$ cat config.mk
export PLATFORM = asap7
export DESIGN_NAME = alu_mp_sequencer_flat
export DESIGN_NICKNAME = d
export VERILOG_FILES = /design/src/rtl/alu_mp_sequencer_if.sv /design/src/rtl/alu_mp_sequencer.sv /design/src/flat_wrapper.sv
export SDC_FILE = /design/constraint.sdc
export NUM_CORES = 1
export LEC_CHECK = 0
export BUFFER_PORTS_ARGS = -buffer_cell BUFx2_ASAP7_75t_R
export CAP_MARGIN = 20
export CORE_ASPECT_RATIO = 1.2
export CORE_UTILIZATION = 50
export CORNER = TC
export CTS_BUF_LIST = BUFx4_ASAP7_75t_R
export DETAILED_ROUTE_END_ITERATION = 6
export GPL_TIMING_DRIVEN = 0
export MAX_ROUTING_LAYER = M5
export PLACE_DENSITY = 0.76
export SETUP_SLACK_MARGIN = 20.0
export SYNTH_ARGS = -nofsm -noshare
export SYNTH_HDL_FRONTEND = slang
export SYNTH_SLANG_ARGS = --single-unit
$ cat constraint.sdc
# times in ps, capacitances in fF
create_clock -name clk -period 240 [get_ports clk]
set_input_delay 12 -clock clk [delete_from_list [all_inputs] [get_ports clk]]
set_output_delay 12 -clock clk [all_outputs]
set_load 1 [all_outputs]
$ cat src/rtl/alu_mp_sequencer_if.sv
// alu_mp_sequencer_if: control-side request/result and ALU-side a/b/cin -> result/cout signals.
// Carries the overflow flag only when ALU_MP_SEQUENCER_OVERFLOW_EN is defined.
interface alu_mp_sequencer_if #(parameter int DATA_BITS = 8, parameter int WORDS = 4);
  localparam int W = DATA_BITS * WORDS;
  logic                 start;
  logic                 op_sub;
  logic [W-1:0]         opa;
  logic [W-1:0]         opb;
  logic                 busy;
  logic                 done;
  logic [W-1:0]         result;
  logic                 carry;
  logic                 zero;
  logic [DATA_BITS-1:0] alu_a;
  logic [DATA_BITS-1:0] alu_b;
  logic                 alu_cin;
  logic [DATA_BITS-1:0] alu_result;
  logic                 alu_cout;
`ifdef ALU_MP_SEQUENCER_OVERFLOW_EN
  logic                 overflow;
`endif
  modport master (
    output start, op_sub, opa, opb, alu_result, alu_cout,
    input  busy, done, result, carry, zero, alu_a, alu_b, alu_cin
`ifdef ALU_MP_SEQUENCER_OVERFLOW_EN
    , input overflow
`endif
  );
  modport slave (
    input  start, op_sub, opa, opb, alu_result, alu_cout,
    output busy, done, result, carry, zero, alu_a, alu_b, alu_cin
`ifdef ALU_MP_SEQUENCER_OVERFLOW_EN
    , output overflow
`endif
  );
endinterface

$ cat src/rtl/alu_mp_sequencer.sv
// alu_mp_sequencer: word-serial multi-precision add/sub driving a registered ALU, LSW first.
// Define ALU_MP_SEQUENCER_OVERFLOW_EN to add the signed overflow flag.
module alu_mp_sequencer #(
  parameter int DATA_BITS = 8,
  parameter int WORDS     = 4
) (
  input logic clk,
  input logic reset_n,
  alu_mp_sequencer_if.slave bus
);
  localparam int W  = DATA_BITS * WORDS;
  localparam int IW = WORDS > 1 ? $clog2(WORDS) : 1;
  typedef enum logic [1:0] {IDLE, ISSUE, CAPTURE, DONE} state_t;
  state_t state_q, state_d;
  logic [IW-1:0] idx_q, idx_d;
  logic [WORDS-1:0][DATA_BITS-1:0] a_q, a_d, b_q, b_d, work_q, work_d;
  logic sub_q, sub_d, c_q, c_d;
  logic [W-1:0] result_q, result_d;
  logic carry_q, carry_d, zero_q, zero_d;
  logic active, last;
  logic [DATA_BITS-1:0] x;
`ifdef ALU_MP_SEQUENCER_OVERFLOW_EN
  logic ovf_q, ovf_d;
`endif
  always_ff @(posedge clk or negedge reset_n) begin
    if (!reset_n) begin
      state_q  <= IDLE;
      idx_q    <= '0;
      a_q      <= '0;
      b_q      <= '0;
      work_q   <= '0;
      sub_q    <= 1'b0;
      c_q      <= 1'b0;
      result_q <= '0;
      carry_q  <= 1'b0;
      zero_q   <= 1'b0;
`ifdef ALU_MP_SEQUENCER_OVERFLOW_EN
      ovf_q    <= 1'b0;
`endif
    end else begin
      state_q  <= state_d;
      idx_q    <= idx_d;
      a_q      <= a_d;
      b_q      <= b_d;
      work_q   <= work_d;
      sub_q    <= sub_d;
      c_q      <= c_d;
      result_q <= result_d;
      carry_q  <= carry_d;
      zero_q   <= zero_d;
`ifdef ALU_MP_SEQUENCER_OVERFLOW_EN
      ovf_q    <= ovf_d;
`endif
    end
  end
  assign last = idx_q == IW'(WORDS - 1);
  always_comb begin
    state_d  = state_q;
    idx_d    = idx_q;
    a_d      = a_q;
    b_d      = b_q;
    work_d   = work_q;
    sub_d    = sub_q;
    c_d      = c_q;
    result_d = result_q;
    carry_d  = carry_q;
    zero_d   = zero_q;
`ifdef ALU_MP_SEQUENCER_OVERFLOW_EN
    ovf_d    = ovf_q;
`endif
    case (state_q)
      IDLE: if (bus.start) begin
        a_d     = bus.opa;
        b_d     = bus.opb;
        sub_d   = bus.op_sub;
        c_d     = bus.op_sub;
        idx_d   = '0;
        state_d = ISSUE;
      end
      ISSUE: state_d = CAPTURE;
      CAPTURE: begin
        work_d[idx_q] = bus.alu_result;
        c_d           = bus.alu_cout;
        idx_d         = last ? idx_q : idx_q + IW'(1);
        state_d       = last ? DONE : ISSUE;
        // Publish on the edge into DONE so the flags are valid alongside the done pulse.
        if (last) begin
          result_d = work_d;
          carry_d  = bus.alu_cout;
          zero_d   = work_d == '0;
`ifdef ALU_MP_SEQUENCER_OVERFLOW_EN
          ovf_d    = (a_q[WORDS-1][DATA_BITS-1] == (b_q[WORDS-1][DATA_BITS-1] ^ sub_q)) &&
                     (work_d[WORDS-1][DATA_BITS-1] != a_q[WORDS-1][DATA_BITS-1]);
`endif
        end
      end
      default: state_d = IDLE;
    endcase
  end
  // The ALU only offers a+b and a+~b+1, so a chained carry is folded in by inverting X.
  assign active      = state_q == ISSUE || state_q == CAPTURE;
  assign x           = sub_q ? ~b_q[idx_q] : b_q[idx_q];
  assign bus.alu_a   = active ? a_q[idx_q] : '0;
  assign bus.alu_b   = active ? (c_q ? ~x : x) : '0;
  assign bus.alu_cin = active & c_q;
  assign bus.busy    = active;
  assign bus.done    = state_q == DONE;
  assign bus.result  = result_q;
  assign bus.carry   = carry_q;
  assign bus.zero    = zero_q;
`ifdef ALU_MP_SEQUENCER_OVERFLOW_EN
  assign bus.overflow = ovf_q;
`endif
endmodule

$ cat src/flat_wrapper.sv
// flat-port wrapper written by rule: the top's interface ports become plain ports
module alu_mp_sequencer_flat 
#(
  parameter int DATA_BITS = 8,
  parameter int WORDS     = 4
)
  (clk, reset_n, bus_start, bus_op_sub, bus_opa, bus_opb, bus_alu_result, bus_alu_cout, bus_busy, bus_done, bus_result, bus_carry, bus_zero, bus_alu_a, bus_alu_b, bus_alu_cin);
  alu_mp_sequencer_if #(.DATA_BITS(DATA_BITS), .WORDS(WORDS)) bus_i ();
  input logic clk;
  input logic reset_n;
  input wire logic [$bits(bus_i.start)-1:0] bus_start;
  input wire logic [$bits(bus_i.op_sub)-1:0] bus_op_sub;
  input wire logic [$bits(bus_i.opa)-1:0] bus_opa;
  input wire logic [$bits(bus_i.opb)-1:0] bus_opb;
  input wire logic [$bits(bus_i.alu_result)-1:0] bus_alu_result;
  input wire logic [$bits(bus_i.alu_cout)-1:0] bus_alu_cout;
  output wire logic [$bits(bus_i.busy)-1:0] bus_busy;
  output wire logic [$bits(bus_i.done)-1:0] bus_done;
  output wire logic [$bits(bus_i.result)-1:0] bus_result;
  output wire logic [$bits(bus_i.carry)-1:0] bus_carry;
  output wire logic [$bits(bus_i.zero)-1:0] bus_zero;
  output wire logic [$bits(bus_i.alu_a)-1:0] bus_alu_a;
  output wire logic [$bits(bus_i.alu_b)-1:0] bus_alu_b;
  output wire logic [$bits(bus_i.alu_cin)-1:0] bus_alu_cin;
  assign bus_i.start = bus_start;
  assign bus_i.op_sub = bus_op_sub;
  assign bus_i.opa = bus_opa;
  assign bus_i.opb = bus_opb;
  assign bus_i.alu_result = bus_alu_result;
  assign bus_i.alu_cout = bus_alu_cout;
  assign bus_busy = bus_i.busy;
  assign bus_done = bus_i.done;
  assign bus_result = bus_i.result;
  assign bus_carry = bus_i.carry;
  assign bus_zero = bus_i.zero;
  assign bus_alu_a = bus_i.alu_a;
  assign bus_alu_b = bus_i.alu_b;
  assign bus_alu_cin = bus_i.alu_cin;
  alu_mp_sequencer #(.DATA_BITS(DATA_BITS), .WORDS(WORDS)) u_core (.clk(clk), .reset_n(reset_n), .bus(bus_i));
endmodule
# After elaboration in Yosys (flattened, before gate mapping)
# Cells that the tools add are included.
totals:
  ff_bits: 136
  inputBits: 77
  out_inout_bits: 53
classes:
  addsub: 1
  magnitude_cmp: 2
  eq_ne: 6
  mux: 19
  bitwise: 3
  n_reduce_logical: 9
op_table:
  columns: ["cell", "n"]
  rows:
  - ["two-way mux 8 bit", 7]
  - ["binary-select mux 8 bit (select 2 bit)", 2]
  - ["bitwise mux 32 bit", 1]
  - ["zero test 32 bit", 1]
  - ["demux 8 bit (select 2 bit)", 1]
  - ["NOT 8 bit", 2]
  - ["two-way mux 2 bit", 4]
  - ["== test 2 bit (second input constant)", 3]
  - ["one-hot mux 2 bit (3 select lines)", 1]
  - ["AND reduction 2 bit", 3]
  - ["inequality test 2 bit (second input constant)", 2]
  - ["one-hot mux 2 bit (2 select lines)", 1]
  - ["less-than comparator 2 x 3 -> 1 bit (second input constant)", 1]
  - ["AND reduction 3 bit", 1]
  - ["adder 2 x 1 -> 2 bit (second input constant)", 1]
  - ["== test 2 x 1 -> 1 bit (second input constant)", 1]
  - ["greater-or-equal comparator 2 x 1 -> 1 bit (second input constant)", 1]
  - ["zero test 2 bit", 1]
  - ["one-hot mux 1 bit (2 select lines)", 1]
  - ["nonzero test 2 bit", 1]
  - ["bitwise AND 1 bit", 1]
  - ["logical AND 1 bit", 1]
  - ["logical OR 1 bit", 1]
  - ["two-way mux 1 bit", 1]

# Longest topological paths before layout
# Gate-level depths: netlist of run 1.
depth:
  word_depth: 7
  ltp_mapped: 7

# Worst setup path before layout of run 1
# Ideal clock, no wire load.
synth_path:
  kind: "reg-to-reg"
  startpoint: "reg u_core.idx_q[1]"
  endpoint: "reg u_core.zero_q (netlist: u_core.bus.zero)"
  setup_time_ps: 21.8
  arrival_ps: 239.7
  setup_slack_ps: -21.5
  path_stages_with_launch: 7
  path_buffers: 1
  synth_period_minus_slack_ps: 261.5
  path_cell_list: "DFFASRHQNx1 -> BUFx6f -> NAND2x1 -> AND3x1 -> OA21x2 -> AND5x1 -> AO32x1"
synth_between:
  elab_chain_len: 6
  word_cells_on_any_way: 9
  classes_between: "order compare (2); eq/ne (1); mux (3); reduce/logical (3)"
synth_lines:
  columns: ["item", "line_no", "source"]
  rows:
  - ["from (decl)", "alu_mp_sequencer.sv:15", "logic [IW-1:0] idx_q, idx_d;"]
  - ["from (signal assigned)", "alu_mp_sequencer.sv:42", "idx_q <= idx_d;"]
  - ["less-than comparator 2 x 3 -> 1 bit (implied by the code) / greater-or-equal comparator 2 x 1 -> 1 bit (equally long branches)", "alu_mp_sequencer.sv:82", "work_d[idx_q] = bus.alu_result;"]
  - ["logical AND 1 bit (implied by the code)", "alu_mp_sequencer.sv:82", null]
  - ["two-way mux 8 bit (implied by the code)", "alu_mp_sequencer.sv:82", null]
  - ["demux 8 bit (select 2 bit)", "alu_mp_sequencer.sv:82", null]
  - ["bitwise mux 32 bit", "alu_mp_sequencer.sv:82", null]
  - ["zero test 32 bit", "alu_mp_sequencer.sv:90", "zero_d = work_d == '0;"]
  - ["to (signal assigned)", "alu_mp_sequencer.sv:50", "zero_q <= zero_d;"]
  - ["to (decl)", "alu_mp_sequencer.sv:19", "logic carry_q, carry_d, zero_q, zero_d;"]
# Several ways; a longest one is shown, not always the timed one.
# A chain may end at the register's enable or synchronous reset.

# Final worst setup path of run 1
layout_path:
  startpoint: "reg u_core.idx_q[0]"
  endpoint: "out bus_alu_b[1]"
layout_between:
  elab_chain_len: 7
layout_lines:
  columns: ["item", "line_no", "source"]
  rows:
  - ["binary-select mux 8 bit (select 2 bit) (*)", "alu_mp_sequencer.sv:102", "assign x = sub_q ? ~b_q[idx_q] : b_q[idx_q];"]
  - ["two-way mux 8 bit (implied by the code) (*)", "alu_mp_sequencer.sv:102", null]
  - ["NOT 8 bit", "alu_mp_sequencer.sv:102", null]
  - ["two-way mux 8 bit (*)", "alu_mp_sequencer.sv:102", null]
  - ["NOT 8 bit", "alu_mp_sequencer.sv:104", "assign bus.alu_b = active ? (c_q ? ~x : x) : '0;"]
  - ["two-way mux 8 bit (*) (2 in a row)", "alu_mp_sequencer.sv:104", null]
  - ["to (decl)", "flat_wrapper.sv:23", "output wire logic [$bits(bus_i.alu_b)-1:0] bus_alu_b;"]
# Mark *: on every way between the ends. The rest lies on a longest branch, timed or not. The select of a mux whose other input is x is not followed.

==> key figures, run 1 <==
Status
  • Outcome: finished with violations
  • Failing checks: setup timing

Drt
  • WL M4: 378 um
  • DR iter-0 viols: 282
  • Via Count: 9378
  • WL final: 3210 um
  • First-pass DRT Iterations: 4
  • Wire per inst: 2.30 um
  • Via density: 6.73
  • M2 WL: 898 um
  • Detail Route Antenna Nets: 0
  • Drt drc: 0
  • Routed wl M3: 1790 um

Layout
  • Nets: 1346
  • Diodes inserted: 0
  • Multi-input combinational cell area: 43.8 um^2
  • Area delta synth->final: 60.3%
  • Layout cell share with drive strength beyond 1: 52.8%
  • Fill count: 674
  • Post-route cell area: 156 um^2
  • FF+latch area: 50.0 um^2

Yosys
  • Synth cell types: 29
  • Top cells by count, synth: DFFASRHQNx1 (132), AO21x1 (99), INVx1 (82), NOR2x1 (80), NAND2x1 (52)
  • Xor/xnor share of the synthesized area: 0.329%
  • Main combinational cell family by area after synthesis: compound AO/OA/AOI/OAI gates
  • Top-count cell post-synth: DFFASRHQNx1
  • Synth async-reset ratio: 100%
  • Dominant cell type by area after synthesis: DFFASRHQNx1
  • Syn. warnings: 1
  • Synth Register Bits: 132
  • Area share of and/or/nand/nor cells after synthesis: 18.6%
  • Syn avg cell area: 0.144 um^2
  • Mapped cell area: 97.4 um^2
  • Primary FF master, synth: DFFASRHQNx1
  • Post-Syn Instances: 677
  • Adder-cell area share of the yosys netlist: 0%
  • Yosys top cell area share: 51.4%
  • Synth top area cells: DFFASRHQNx1 (51%), AO21x1 (8.9%), NOR2x1 (7.2%), NAND2x1 (4.7%), OA211x2 (4.3%)
  • Sequential cell area fraction in the yosys report: 51.4%
  • Compound-gate portion of the synthesized area: 21.5%

Timing
  • RSZ-0062 raised after global routing: true
  • Final count of hold timing violations: 0
  • Max Freq: 2.85 GHz
  • Min Tclk post-route: 351 ps
  • Worst Skew: 6.69 ps
  • Final setup viols: 150
  • Worst slew margin relative to its limit: 45.0%
  • Period Utilization, post-route: 146%
  • Final setup TNS: -5941 ps
  • Worst setup margin: -111 ps
  • Measured slew at the worst slew-check pin: 176 ps
  • Final Slew Violations: 0

Clocking
  • Clock transition at the registers of the reported paths: 26 ps
  • CTS tree: built
  • H-tree Lvls: 4
  • Clock Latency Late Sink: 79 ps
  • CTS Buf Count: 17
  • Clock Path Buffers: 2
  • Clk sinks: 132
  • Root buffer cell: BUFx4

Setup path
  • CP peak stage delay: 63 ps
  • Required time of the critical path: 228 ps
  • CP Capture Type: primary output
  • Crit-path leading delay family: buffers and inverters
  • WS Path Type: flip-flop to primary output
  • Worst path slowest cell: DFFASRHQNx1
  • Crit-path max FO: 6
  • Worst-case reg-to-reg path depth: 8
  • Critical path buffers and inverters: 5
  • Crit path launch type: flip-flop
  • Crit-path most repeated cell: BUFx12f
  • Worst path cell trace: BUFx12, BUFx12f, BUFx12f, BUFx12f, OA211x2, OR3x1, AND3x1, BUFx3
  • Internal reg-to-reg setup slack: -56 ps
  • Worst EP arrival: 339 ps
  • Critical Path Stages: 8

Placed design
  • RD Place Congestion: 0.594
  • Placed inst area: 118 um^2
  • Pre-CTS setup slack: -53.9 ps
  • I/O Buffers: 129
  • Detailed Place HPWL: 1580 um

Floorplanning
  • Row cnt: 56
  • Die ar.: 255 um^2
  • Starting Density: 50.8%
  • CORE AREA: 192 um^2
  • Ports: 130
  • Die H: 17.3 um
  • Die Wd: 14.7 um

Pwr
  • Static Leak: 128 nW
  • Power, Total: 4.47 mW
  • Peak supply drop: 8.50 mV
  • Pwr dens: 28600 mW/mm^2

Global routing
  • Vias in the first global route: 8547
  • Largest net degree at the start of global routing: 58
  • First-pass GRT wire length: 4360 um
  • Grt ovf: 0
  • GRT Total Usage: 18.0%

Worst hold path
  • Hold path cells: 5
  • Worst Hold Class: input pin to flip-flop

Run
  • Max-Cap Viols: 0
## through the flow
stage	hold slack, ps	utilization, %	std cells
final	2.54	81.4	1394
after global routing	-1.52	81.4	1394
after CTS	-13.8	77.4	1346
after detailed placement	35.8	61.3	1051
after global placement	36.5	60.9	1049
after floorplan	-9.16	-	808
## flip-flops by register name, indices dropped and copies added, names as in the netlist
name	cells
u_core.a_q	32
u_core.b_q	32
u_core.bus.result	32
u_core.work_q	28
u_core.idx_q	2
u_core.state_q	2
u_core.bus.carry	1
u_core.bus.zero	1
u_core.c_q	1
u_core.sub_q	1
## cells in the final DEF (no fill, tap or decap), types with 3 or more instances in the layout
master | Yosys | routed
BUFx12f | 2 | 35
NOR2x1 | 80 | 18
NAND2x1 | 52 | 43
OR3x1 | 8 | 8
INVx5 | 0 | 3
AND3x1 | 46 | 45
INVx1 | 82 | 80
BUFx3 | 8 | 32
AO21x1 | 99 | 99
INVx4 | 0 | 5
AO32x1 | 8 | 8
NAND2x2 | 1 | 10
TIEHIx1 | 1 | 132
INVx6 | 0 | 3
AND2x2 | 8 | 6
BUFx2 | 32 | 378
AND2x4 | 1 | 3
DFFASRHQNx1 | 132 | 132
OAI21x1 | 10 | 10
AOI21x1 | 25 | 25
BUFx4 | 0 | 18
BUFx6f | 2 | 39
NOR2x2 | 1 | 63
INVx2 | 0 | 4
OA21x2 | 30 | 30
OA211x2 | 36 | 36
## path summary, 6_finish.rpt
check	from	endpoint
max	u_core.idx_q[0]	bus_alu_b[1]
min	bus_opa[5]	u_core.a_q[5]
max reg2reg	u_core.idx_q[0]	u_core.bus.zero
min reg2reg	u_core.bus.result[14]	u_core.bus.result[14]
max in group asynchronous	reset_n	u_core.b_q[12]
min in group asynchronous	reset_n	u_core.bus.result[26]
## worst register-to-register path, stage by stage (launching register included)
cell	delay, ps
DFFASRHQNx1	63
BUFx12	30
BUFx3	31
INVx8	18
OA211x2	29
AO21x1	17
OA211x2	26
AND5x1	42
AO32x1	25
## layout make-up
class,count,share of cell area (%)
multi-input cells,414,28.0
repair buffers,442,24.2
clock buffers,17,1.11
tie cells,132,3.70
plain buffers,47,5.50
inverters,83,2.42
flip-flops and latches,132,32.0
clock inverters,15,0.859
well taps,112,2.09
## where the power goes
| part | switching [mW] | leakage [nW] | total, mW | internal, mW |
|---|---|---|---|---|
| clock | 0.282 | 3.62 | 0.439 | 0.157 |
| sequential | 0.340 | 22.6 | 1.43 | 1.09 |
| combinational | 1.13 | 101 | 2.60 | 1.46 |
| total | 1.76 | 128 | 4.47 | 2.72 |
## cell families after synthesis
family / count (synthesis)
AO/OA/AOI/OAI: 208
XOR/XNOR: 2
buffers and inverters: 130
flip-flops: 132
AND/OR/NAND/NOR: 204
other: 1
## timing repair
item                                    in CTS  in global routing
cloned                                      14                  5
pin swaps                                   39                 18
hold endpoints to repair                   146                 31
hold buffers                               225                 31
setup buffers                               24                 12
endpoints found under the setup margin     149                150
resized for setup                          165                 71
## layer usage
layer  up-vias  track usage [%]  share of wire [%]
M3         932             31.8                 56
M1        3290                -                  -
M2        5011             27.3                 28
M5           0             3.69                4.3
M7           -                -                  0
M4         145             3.71                 12
M6           0                -                  0
No activity file was read; power rests on OpenSTA's default activity.
==> run 2, diff against run 1 <==
--- a/config.mk
+++ b/config.mk
@@ -11,10 +11,11 @@
 export CORE_UTILIZATION = 50
 export CORNER = TC
 export CTS_BUF_LIST = BUFx4_ASAP7_75t_R
+export CTS_CLUSTER_SIZE = 20
 export DETAILED_ROUTE_END_ITERATION = 6
 export GPL_TIMING_DRIVEN = 0
 export MAX_ROUTING_LAYER = M5
-export PLACE_DENSITY = 0.76
+export PLACE_DENSITY_LB_ADDON = 0.15
 export SETUP_SLACK_MARGIN = 20.0
 export SYNTH_ARGS = -nofsm -noshare
 export SYNTH_HDL_FRONTEND = slang
==> run 2 against run 1 <==
  * The flow still finishes with violations (setup timing)
  * Die area did not move
  * Via count fell by 5.3%
  * Critical endpoint is now bus_alu_b[0]
  * First-iteration DRC count fell by 41%
  * Clock-buffer cell count rose by 3
  * Sequential share of layout area rose by 0.12 points
  * Total power fell by 0.76%
  * Largest cell class unchanged
  * Critical path type unchanged
==> key figures, run 2 (synthesis gave the netlist of run 1 again) <==
Floorplanning
  • Row cnt: 56 (unchanged)
  • CORE AREA: 192 um^2 (unchanged)
  • Die ar.: 255 um^2 (unchanged)
  • Ports: 130 (unchanged)
  • Die H: 17.3 um (unchanged)
  • Starting Density: 50.8% (unchanged)
  • Die Wd: 14.7 um (unchanged)

Layout
  • Diodes inserted: 0 (unchanged)
  • Util after Layout: 81.1% (-0.30 points)
  • Layout cell share with drive strength beyond 1: 52.5% (-0.27 points)
  • Commonest non-fill, non-tap cell in the layout: BUFx2
  • Nets: 1324 (-1.6%)
  • Finished Layout Cells: 1372 (-1.6%)
  • Most frequent cells in the layout: BUFx2 (351), DFFASRHQNx1 (132), TIEHIx1 (132), AO21x1 (99), INVx1 (80)
  • Area delta synth->final: 59.7%

Drt
  • Drt drc: 0 (unchanged)
  • DR iter-0 viols: 165 (-41%)
  • M2 WL: 854 um (-4.9%)
  • Wire per inst: 2.03 um (-12%)
  • WL final: 2790 um (-13%)
  • First-pass DRT Iterations: 4 (unchanged)
  • WL M4: 255 um (-33%)
  • Detail Route Antenna Nets: 0 (unchanged)
  • Via Count: 8881 (-5.3%)
  • Via density: 6.47 (-3.8%)
  • Routed wl M3: 1570 um (-12%)

Timing
  • Period Utilization, post-route: 146% (-0.41 points)
  • Min Tclk post-route: 350 ps (-0.984 ps)
  • Final setup TNS: -5075 ps (+866 ps)
  • Final count of hold timing violations: 0 (unchanged)
  • Worst slew margin relative to its limit: 38.6% (-6.4 points)
  • Max Freq: 2.86 GHz (+0.28%)
  • Worst setup margin: -110 ps (+0.984 ps)
  • Final hold slack: 4.82 ps (+2.28 ps)
  • Final setup viols: 149 (-0.67%)
  • RSZ-0062 raised after global routing: true
  • Measured slew at the worst slew-check pin: 197 ps (+20.6 ps)
  • Worst Skew: 5.92 ps (-0.775 ps)
  • Final Slew Violations: 0 (unchanged)

Setup path
  • Crit-path leading delay family: buffers and inverters
  • CP peak stage delay: 63 ps (about the same)
  • Internal reg-to-reg setup slack: -75 ps (-19 ps)
  • Required time of the critical path: 228 ps (about the same)
  • Worst-case reg-to-reg path depth: 10 (+2)
  • Critical path buffers and inverters: 5 (unchanged)
  • Worst path cell trace: BUFx12, BUFx12f, BUFx12f, BUFx12f, OA211x2, OR3x1, AND3x1, BUFx3
  • WS Path Type: flip-flop to primary output
  • Critical Path Stages: 8 (unchanged)
  • R2r startpoint: u_core.idx_q[0]
  • Crit-path max FO: 6 (unchanged)
  • Reg2reg end: u_core.bus.zero
  • CP Capture Type: primary output
  • Crit-path most repeated cell: BUFx12f
  • Crit path launch type: flip-flop
  • Worst path slowest cell: DFFASRHQNx1
  • Worst EP arrival: 338 ps (about the same)

Worst hold path
  • Hold Startpoint: bus_opb[19]
  • Hold Path End: u_core.b_q[19]
  • Worst Hold Class: input pin to flip-flop
  • Hold path cells: 5 (unchanged)

Clocking
  • H-tree Lvls: 4 (unchanged)
  • Clock transition at the registers of the reported paths: 25 ps (about the same)
  • Clock Latency Late Sink: 77 ps (-2 ps)
  • CTS Buf Count: 17 (unchanged)
  • Clock Path Buffers: 2 (unchanged)
  • CTS tree: built
  • Root buffer cell: BUFx4
  • Clk sinks: 132 (unchanged)

Global routing
  • First-pass GRT wire length: 4380 um (+0.25%)
  • Largest net degree at the start of global routing: 55 (-5.2%)
  • Most crowded layer after global routing: M3
  • M3 usage: 31.4% (-0.37 points)
  • Grt M2 use: 26.9% (-0.42 points)
  • Grt ovf: 0 (unchanged)
  • GRT Total Usage: 17.8% (-0.13 points)
  • Vias in the first global route: 8623 (+0.89%)
  • M4 Use GR: 3.41% (-0.30 points)

Pwr
  • Static Leak: 127 nW (-0.16%)
  • Pwr dens: 28500 mW/mm^2 (-0.39%)
  • Power, Total: 4.44 mW (-0.76%)
  • Peak supply drop: 10.3 mV (+21%)

Placed design
  • I/O Buffers: 129 (unchanged)
  • Detailed Place HPWL: 1620 um (+2.4%)
  • Post-Place Cells: 1051 (unchanged)
  • RD Place Congestion: 0.583 (-1.8%)

Status
  • Failing checks: setup timing
  • Outcome: finished with violations

Run
  • Max-Cap Viols: 0 (unchanged)
run 2: cell type report:
class,instances,area [um^2]
fill,758,36.3
timing repair buffer,419,36.3
tie,132,5.77
buffer,47,8.79
multi-input combinational,415,44.5
tap,112,3.27
inverter,83,3.78
sequential,132,50.0
clock buffer,20,2.04
clock inverter,12,1.02
run 2: power by group:
part | internal [mW] | leakage, nW | switching, mW
Clock | 0.171 | 3.56 | 0.262
Combinational | 1.49 | 101 | 1.08
Sequential | 1.09 | 22.6 | 0.334
Total | 2.76 | 127 | 1.68
run 2: worst max-delay path by stage:
stage / start / endpoint
2_1_floorplan: u_core.idx_q[1] / u_core.bus.zero
3_3_place_gp: u_core.idx_q[1] / bus_alu_b[6]
3_5_place_dp: u_core.idx_q[1] / bus_alu_b[6]
4_1_cts: u_core.idx_q[0] / bus_alu_b[0]
5_1_grt: u_core.idx_q[0] / bus_alu_b[0]
6_report: u_core.idx_q[0] / bus_alu_b[0]
run 2: layer usage:
layer / vias to the layer above / share of wire [%]
M1: 3247 / -
M2: 4898 / 31
M3: 631 / 56
M4: 105 / 9.1
M5: 0 / 3.8
M6: 0 / 0
M7: - / 0
run 2: tightest hold or removal path: cells and delay by family:
kind,cells,cell delay (ps)
buffers and inverters,4,66
AOI/OAI and AO/OA,1,19
run 2: repair_timing:
action	in CTS	in global routing
pin swaps	37	27
gates cloned	20	1
endpoints found under the hold margin	148	10
setup buffers	31	7
gates resized for setup	227	35
hold buffers	222	8
setup endpoints to repair	149	150
run 2: through the flow:
stage               worst slack [ps]  cell area, um^2
finish                          -110              156
CTS                             -104              153
global placement               -48.4              117
floorplan                      -12.3              104
global route                    -121              156
detailed placement             -49.8              118
